<file path="config.mk">
export PLATFORM = asap7
export DESIGN_NAME = pwm_shadow_gen
export DESIGN_NICKNAME = d
export VERILOG_FILES = /design/src/rtl/pwm_shadow_gen.sv
export SDC_FILE = /design/constraint.sdc
export NUM_CORES = 1
export LEC_CHECK = 0
export ABC_AREA = 1
export BUFFER_PORTS_ARGS = -buffer_cell BUFx2_ASAP7_75t_R
export CORE_MARGIN = 1.5
export CORE_UTILIZATION = 30
export CORNER = TC
export CTS_CLUSTER_SIZE = 10
export DETAILED_ROUTE_END_ITERATION = 6
export GPL_ROUTABILITY_DRIVEN = 0
export HOLD_SLACK_MARGIN = 15.0
export SLEW_MARGIN = 0
export SYNTH_ARGS = -nofsm -noshare
export SYNTH_HDL_FRONTEND = slang
export SYNTH_SLANG_ARGS = --single-unit
</file>
<file path="constraint.sdc">
# times in ps, capacitances in fF
create_clock -name clk -period 590 [get_ports clk]
set_input_delay 88.5 -clock clk [delete_from_list [all_inputs] [get_ports clk]]
set_output_delay 88.5 -clock clk [all_outputs]
set_load 2 [all_outputs]
</file>
<file path="src/rtl/pwm_shadow_gen.sv">
// PWM generator with shadowed period/high-time registers reloaded only at period wraps.
// Optional macro PWM_RAMP_EN limits the high-time change per period to RAMP_STEP.
module pwm_shadow_gen #(
  parameter int CNT_W      = 24,
  parameter int MIN_PERIOD = 2,
  parameter int RAMP_STEP  = 1000
) (
  input  logic             clk,
  input  logic             rst,
  input  logic             en,
  input  logic [CNT_W-1:0] period,
  input  logic [CNT_W-1:0] htime,
  output logic             led,
  output logic             cyc_end,
  output logic             busy,
  output logic             state_dbg
);

  typedef enum logic {IDLE = 1'b0, RUN = 1'b1} state_t;

  localparam logic [CNT_W-1:0] ONE  = CNT_W'(1);
  localparam logic [CNT_W-1:0] MINP = CNT_W'(MIN_PERIOD);

  state_t           state;
  logic [CNT_W-1:0] cnt;
  logic [CNT_W-1:0] act_period;
  logic [CNT_W-1:0] act_htime;

  logic [CNT_W-1:0] cnt_nxt;
  logic             at_wrap;
  logic [CNT_W-1:0] ld_period;
  logic [CNT_W-1:0] ld_target;
  logic [CNT_W-1:0] ld_htime;

  assign state_dbg = state;

  always_comb begin
    cnt_nxt   = cnt + ONE;
    at_wrap   = (cnt == act_period - ONE);
    ld_period = (period < MINP) ? MINP : period;
    ld_target = (htime > ld_period) ? ld_period : htime;
    ld_htime  = ld_target;
`ifdef PWM_RAMP_EN
    // Move toward the target by at most one step, then re-clamp to the new period.
    if (ld_target > act_htime) begin
      if (ld_target - act_htime > CNT_W'(RAMP_STEP)) ld_htime = act_htime + CNT_W'(RAMP_STEP);
    end else begin
      if (act_htime - ld_target > CNT_W'(RAMP_STEP)) ld_htime = act_htime - CNT_W'(RAMP_STEP);
    end
    if (ld_htime > ld_period) ld_htime = ld_period;
`endif
  end

`ifndef PWM_RAMP_EN
  logic unused_ramp;
  assign unused_ramp = (RAMP_STEP != 0);
`endif

  // Outputs are computed from next-cycle cnt and shadow values so they align with cnt.
  always_ff @(posedge clk or posedge rst) begin
    if (rst) begin
      state      <= IDLE;
      cnt        <= '0;
      act_period <= '0;
      act_htime  <= '0;
      led        <= 1'b0;
      cyc_end    <= 1'b0;
      busy       <= 1'b0;
    end else begin
      case (state)
        IDLE: begin
          cnt     <= '0;
          led     <= 1'b0;
          cyc_end <= 1'b0;
          busy    <= 1'b0;
          if (en) begin
            state      <= RUN;
            act_period <= ld_period;
            act_htime  <= ld_target;
            led        <= (ld_target != '0);
            cyc_end    <= (ld_period == ONE);
            busy       <= 1'b1;
          end
        end
        RUN: begin
          if (at_wrap) begin
            cnt <= '0;
            if (en) begin
              act_period <= ld_period;
              act_htime  <= ld_htime;
              led        <= (ld_htime != '0);
              cyc_end    <= (ld_period == ONE);
              busy       <= 1'b1;
            end else begin
              state   <= IDLE;
              led     <= 1'b0;
              cyc_end <= 1'b0;
              busy    <= 1'b0;
            end
          end else begin
            cnt     <= cnt_nxt;
            led     <= (cnt_nxt < act_htime);
            cyc_end <= (cnt_nxt == act_period - ONE);
            busy    <= 1'b1;
          end
        end
        default: state <= IDLE;
      endcase
    end
  end

endmodule

</file>
==> results of run 1 <==
[path summary, 6_finish.rpt]
path,from,end,cells past startpoint
worst min register to register,act_htime[8],act_htime[8],1
worst max-delay path,act_period[0],act_htime[4],18
worst min-delay path,period[0],act_period[0],3
worst max register to register,act_period[0],act_htime[4],18
max in group asynchronous,rst,act_period[7],3
min in group asynchronous,rst,act_htime[8],2
[worst max-delay path: stages (launching register included)]
cell and delay (ps):
DFFASRHQNx1_ASAP7_75t_R 82, NAND2x2_ASAP7_75t_R 28, NOR2x2_ASAP7_75t_R 22, NAND3x2_ASAP7_75t_R 30, NOR3x2_ASAP7_75t_R 29, NAND3x1_ASAP7_75t_R 27
NOR2x1_ASAP7_75t_R 27, NAND2x2_ASAP7_75t_R 25, NOR2x2_ASAP7_75t_R 25, NAND2x1_ASAP7_75t_R 31, NOR2x1_ASAP7_75t_R 17, OAI21x1_ASAP7_75t_R 15
NAND2x1_ASAP7_75t_R 20, NAND3x1_ASAP7_75t_R 19, OAI21x1_ASAP7_75t_R 19, NAND2x2_ASAP7_75t_R 24, BUFx3_ASAP7_75t_R 51, NAND2x1_ASAP7_75t_R 21
OAI21x1_ASAP7_75t_R 11
[power groups by stage]
stage / registers (uW) / logic [uW] / clock network [uW]
after global placement: 103 / 65.3 / 0
after CTS: 99.4 / 65.7 / 103
after detailed placement: 103 / 65.6 / 0
after floorplan: 103 / 48.6 / 0
final: 99.4 / 65.3 / 101
after global routing: 99.3 / 69.3 / 108
[stage by stage]
step                      hold WS [ps]  instance area, sq um
after global placement            58.6                   117
after global routing              41.9                   119
after floorplan                   56.1                   110
final                             45.5                   119
after CTS                         42.5                   119
after detailed placement          59.0                   117
[cell usage after synthesis, drive strengths merged]
library cell / instances
XNOR2: 11
OA21: 11
OR3: 4
AOI21: 46
MAJ: 4
NOR2: 136
AND2: 21
TIEHI: 1
OR2: 3
AND4: 4
NAND2: 162
AOI211: 1
OR4: 5
AND3: 9
AO21: 31
XOR2: 50
AO22: 2
NOR3: 12
OAI21: 98
INV: 134
BUF: 24
AOI221: 1
AOI22: 4
DFFASRHQN: 75
NAND3: 32
OAI22: 2
[layout make-up]
class                   instances  area [sq um]  area share
clock buffers                  13          1.44      0.0122
inverters                     134          5.88      0.0495
multi-input cells             649          70.3       0.592
flip-flops and latches         75          28.4       0.239
repair buffers                 66          5.13      0.0432
clock inverters                 3         0.248     0.00209
tie cells                      75          3.28      0.0276
well taps                     138          4.02      0.0339
[flip-flops by register name, indices dropped and copies added (netlist names)]
register / flops
cnt: 24
act_period: 24
cyc_end: 1
state_dbg: 1
led: 1
act_htime: 24
[cell families (layout without fill, tap and decap cells)]
family          count (synthesis)  in the layout  share of synthesized area
simple gates                  388            388                      0.356
compound gates                196            196                      0.208
buf+inv                       158            216                     0.0721
flops                          75             75                      0.267
xor+xnor                       61             61                     0.0919
fa+ha+maj                       4              4                    0.00493
other cells                     1             75                   0.000411
[per-layer routing]
layer	share of wire	vias to the layer above	global-route usage
M7	0	-	0
M6	0	0	0
M5	0.016	0	0.0121
M4	0.067	48	0.0147
M3	0.50	256	0.121
M2	0.41	4130	0.137
M1	-	2956	-
[repair_timing]
action	4_1_cts	5_1_grt
setup endpoints to repair	0	3
gates resized for setup	0	2
hold buffers	0	0
==> flow_summary_export.csv, run 1 <==
group,metric,value,unit
routing,wl_m2,941,um
yosys,synth_area_per_cell,0.121,sq um
routing,ant_nets,0,
timing,report.final.slew_viol_count,0,
yosys,ys_seq_area_frac,0.267,
setup_path,timing.setup.critical_path_class,"register to register",
floorplanning,initial_utilization,0.304,
routing,drt-pass1-iter-count,2,
layout,area_growth,11.5,%
yosys,cell_area_synth,107,sq um
place,io_buffer_count,54,
power_and_ir_drop,irDropWorstVdd,0.000795,V
clock_tree,clockRootBuffer,"BUFx4_ASAP7_75t_R",
routing,totalWireLength,2270,um
layout,most-common-layout-cells,"NAND2x1_ASAP7_75t_R (158), NOR2x1_ASAP7_75t_R (134), INVx1_ASAP7_75t_R (133)",
routing,post-route-drc-count,0,
layout,final_cells,1153,
setup_path,path_max_fanout,19,
timing,setup_total_negative_slack,0,ps
layout,layout.cells.most_common,"NAND2x1_ASAP7_75t_R",
floorplanning,num_rows,69,
clock_tree,cts_num_sinks,75,
power_and_ir_drop,leakagePower,0.0969,uW
place,pre_cts_ws,25.8,ps
layout,design.final.nets,1061,
power_and_ir_drop,pwr-share-seq,0.374,
clock_tree,clock_tree.buffer_depth,2,
power_and_ir_drop,p_clk_frac,0.379,
yosys,synthDistinctLibCells,31,
grt,grt_util_all_layers,0.0587,
setup_path,setup.reg_to_reg.worst_slack,33,ps
yosys,ys_ff_latch,75,
clock_tree,clock_latency,66,ps
place,post-place-cells,1137,
setup_path,critPathLaunchType,"register",
power_and_ir_drop,combinational_share_of_power,0.246,
setup_path,setup.worst_path.end_class,"register",
yosys,yosys_warnings,1,
outcome,status,"finished clean",
layout,nFillCells,1741,
timing,post-route-period-util,0.944,
timing,worst_slew_pin_slew,175,ps
clock_tree,cts.clk_slew.worst_paths,25,ps
routing,wl_m3,1140,um
clock_tree,cts_tree,"done",
grt,grt_start_max_net_pins,42,
layout,final_layout_size_suffix_gt1_frac,0.188,
power_and_ir_drop,power_density_cells,2230,nW/um^2
timing,finalSetupViolCount,0,
place,dp.final_hpwl,1890,um
timing,timing.max_slew.rel_slack,0.454,
routing,wl_m4,151,um
clock_tree,htreeDepth,3,
power_and_ir_drop,p_int,166,uW
power_and_ir_drop,power.share.switching,0.374,
timing,final.min_clock_period,557,ps
timing,fin_skew,4.63,ps
yosys,synthTopCellsByArea,"DFFASRHQNx1_ASAP7_75t_R (27%), NAND2x1_ASAP7_75t_R (13%), NOR2x1_ASAP7_75t_R (11%)",
floorplanning,core,350,sq um
floorplanning,die_h,21.8,um
grt,global_route.overflow_total,0,
floorplanning,io_pins,55,
power_and_ir_drop,switching_power,99.3,uW
routing,iteration_0_drc_markers,81,
yosys,yosysTopAreaCellShare,0.267,
routing,num_vias,7390,
timing,final-hold-violation-count,0,
routing,avgRoutedWirePerCell,1.97,um
layout,ant_diodes,0,
grt,wire_length_of_the_first_global_routing_pass,3560,um
timing,setup_ws,32.8,ps
clock_tree,cts_made_buffers,9,
routing,vias_per_cell,6.41,
timing,max_clock_freq,1.79,GHz
yosys,library_cell_occupying_the_most_area_in_the_post_synthesis_netlist,"DFFASRHQNx1_ASAP7_75t_R",
grt,number_of_global_route_vias_before_repair,6702,
layout,utilization,0.339,
yosys,synthesis.instances,883,
setup_path,crit_arrival,604,ps
worst_hold_path,timing.hold.worst.class,"primary input to register",
setup_path,worstPathRequired,637,ps
timing,rsz_0062_raised_after_global_routing,"no",
run,timing.max_cap.violations,0,
floorplanning,dieArea,477,sq um
power_and_ir_drop,finalPower,265,uW
floorplanning,die_width,21.8,um
clock_tree,cts.repair_timing.setup_buffer_count,0,
No activity file was read; power rests on OpenSTA's default activity.
==> run 2, diff against run 1 <==
GPL_TIMING_DRIVEN = 0   (was not set)
==> run 2 against run 1 <==
Effect of this change: flip-flop and latch count is the same; clock-buffer cell count grew 1; critical path depth grew 1; design area grew 2.2%; final cell count grew 2.0%; maximum frequency shrank 0.22%; setup slack lost 1.2 ps; largest cell class unchanged; critical path type unchanged; highest routed layer unchanged; global-route usage grew 0.28 points; via count grew 1.2%.
==> flow_summary_export.csv, run 2 (synthesis gave the netlist of run 1 again) <==
group,metric,value,unit
setup_path,critPathLaunchType,"register",
clock_tree,cts_tree,"done",
place,dp.final_hpwl,1980,um
layout,layout.cells.most_common,"NAND2x1_ASAP7_75t_R",
setup_path,crit_arrival,606,ps
run,timing.max_cap.violations,0,
layout,area_growth,13.9,%
clock_tree,clock_tree.buffer_depth,2,
clock_tree,cts.clk_slew.worst_paths,25,ps
routing,iteration_0_drc_markers,63,
floorplanning,num_rows,69,
grt,grt_util_all_layers,0.0615,
timing,final.min_clock_period,558,ps
timing,final-hold-violation-count,0,
layout,nFillCells,1771,
setup_path,path_max_fanout,10,
clock_tree,cts.hold.buffers_added,0,
clock_tree,cts_num_sinks,75,
setup_path,crit_path_cell_trace,"NAND2x2, NOR2x2, NAND3x2, NOR3x2, NAND3x1, NOR2x1, NAND2x2, NOR2x2, NAND2x1, NOR2x1, OAI21x1, NAND2x1, NAND3x1, OAI21x1, BUFx6f, NAND2x2, BUFx3, NAND2x1, OAI21x1",
timing,setup_ws,31.6,ps
layout,ant_diodes,0,
timing,report.final.slew_viol_count,0,
floorplanning,die_h,21.8,um
layout,multi_input_comb_area,70.4,sq um
place,io_buffer_count,52,
layout,utilization,0.347,
routing,avgRoutedWirePerCell,2.04,um
layout,most-common-layout-cells,"NAND2x1_ASAP7_75t_R (159), NOR2x1_ASAP7_75t_R (134), INVx1_ASAP7_75t_R (133)",
floorplanning,die_width,21.8,um
layout,register_area,28.4,sq um
timing,worst_slew_pin_slew,81.6,ps
grt,number_of_global_route_vias_before_repair,6720,
routing,ant_nets,0,
layout,design.final.nets,1084,
setup_path,timing.setup.critical_path_class,"register to register",
setup_path,setup.worst_path.end_class,"register",
setup_path,timing.critical_path.slowest_stage_cell,"DFFASRHQNx1_ASAP7_75t_R",
timing,max_clock_freq,1.79,GHz
outcome,status,"finished clean",
power_and_ir_drop,leakagePower,0.102,uW
power_and_ir_drop,power_density_cells,2300,nW/um^2
routing,post-route-drc-count,0,
setup_path,worstPathRequired,638,ps
clock_tree,htreeDepth,3,
layout,final_layout_size_suffix_gt1_frac,0.205,
floorplanning,core,350,sq um
power_and_ir_drop,irDropWorstVdd,0.000803,V
routing,drt-pass1-iter-count,3,
clock_tree,clock_latency,67,ps
timing,post-route-period-util,0.946,
timing,rsz_0062_raised_after_global_routing,"no",
place,pre_cts_ws,-7.31,ps
setup_path,crit_path_max_incr_delay,82,ps
worst_hold_path,timing.hold.worst.class,"primary input to register",
setup_path,path_delay_family,"simple AND/OR/NAND/NOR gates",
routing,num_vias,7481,
floorplanning,io_pins,55,
routing,vias_per_cell,6.36,
clock_tree,cts_made_buffers,9,
floorplanning,dieArea,477,sq um
layout,final_design_area_no_fill,121,sq um
floorplanning,initial_utilization,0.304,
setup_path,critical_path_buf_inv_count,2,
layout,biggestRegsByFlops,"act_htime: 24 flops, act_period: 24 flops, cnt: 24 flops",
grt,wire_length_of_the_first_global_routing_pass,3660,um
timing,finalSetupViolCount,0,
place,place_area,118,sq um
timing,timing.max_slew.rel_slack,0.745,
grt,global_route.overflow_total,0,
timing,fin_skew,4.09,ps
grt,grt_start_max_net_pins,40,
routing,totalWireLength,2400,um
clock_tree,clockRootBuffer,"BUFx4_ASAP7_75t_R",
[run 2: cell count changes in the layout (fill, tap and decap cells not counted), sizes merged]
cell   change
BUF       +23
NAND2      +1
INV        -1
[run 2: final timing paths]
check,end,from,cells past startpoint,slack (ps)
max reg2reg,act_htime[22],act_period[1],19,32
min in group asynchronous,cnt[10],rst,3,45
max in group asynchronous,act_htime[21],rst,4,468
max,act_htime[22],act_period[1],19,32
min,act_period[0],period[0],3,45
min reg2reg,act_htime[8],act_htime[8],1,58
[run 2: area by class of cell]
cell class | instances | area share
multi-input cells | 650 | 0.580
flip-flops and latches | 75 | 0.234
inverters | 134 | 0.0485
repair buffers | 65 | 0.0459
well taps | 138 | 0.0332
tie cells | 75 | 0.0270
plain buffers | 23 | 0.0149
clock buffers | 14 | 0.0144
clock inverters | 2 | 0.00144
[run 2: per-layer routing]
| metal | track usage | vias to the layer above | wire [um] |
|---|---|---|---|
| M5 | 0.0135 | 0 | 47 |
| M1 | - | 3003 | - |
| M6 | 0 | 0 | 0 |
| M4 | 0.0155 | 46 | 159 |
| M7 | 0 | - | 0 |
| M2 | 0.144 | 4149 | 1010 |
| M3 | 0.125 | 283 | 1180 |
[run 2: per-stage QoR]
step | hold slack, ps | TNS [ps] | instances | power (uW)
4_1_cts | 41.1 | 0 | 1167 | 282
5_1_grt | 39.7 | 0 | 1176 | 290
2_1_floorplan | 56.1 | 0 | 957 | 152
3_5_place_dp | 59.0 | -154 | 1149 | 169
6_report | 45.3 | 0 | 1176 | 280
3_3_place_gp | 58.8 | -34.7 | 1147 | 168
[run 2: tightest hold or removal path, delay by kind of cell]
| family | cells | cell delay, ps |
|---|---|---|
| AOI/OAI and AO/OA | 2 | 24 |
| buffers and inverters | 1 | 15 |
[run 2: power by group]
part | internal (uW) | total [uW] | switching, uW | leakage, uW
sequential | 99.3 | 99.3 | 0 | 0.0126
clock | 56.2 | 114 | 57.3 | 0.00244
combinational | 22.1 | 66.8 | 44.6 | 0.0866
[run 2: what timing repair did]
action	4_1_cts	5_1_grt
pin swaps	1	4
setup endpoints to repair	36	48
cloned	0	1
setup buffers	2	9
gates resized for setup	0	2
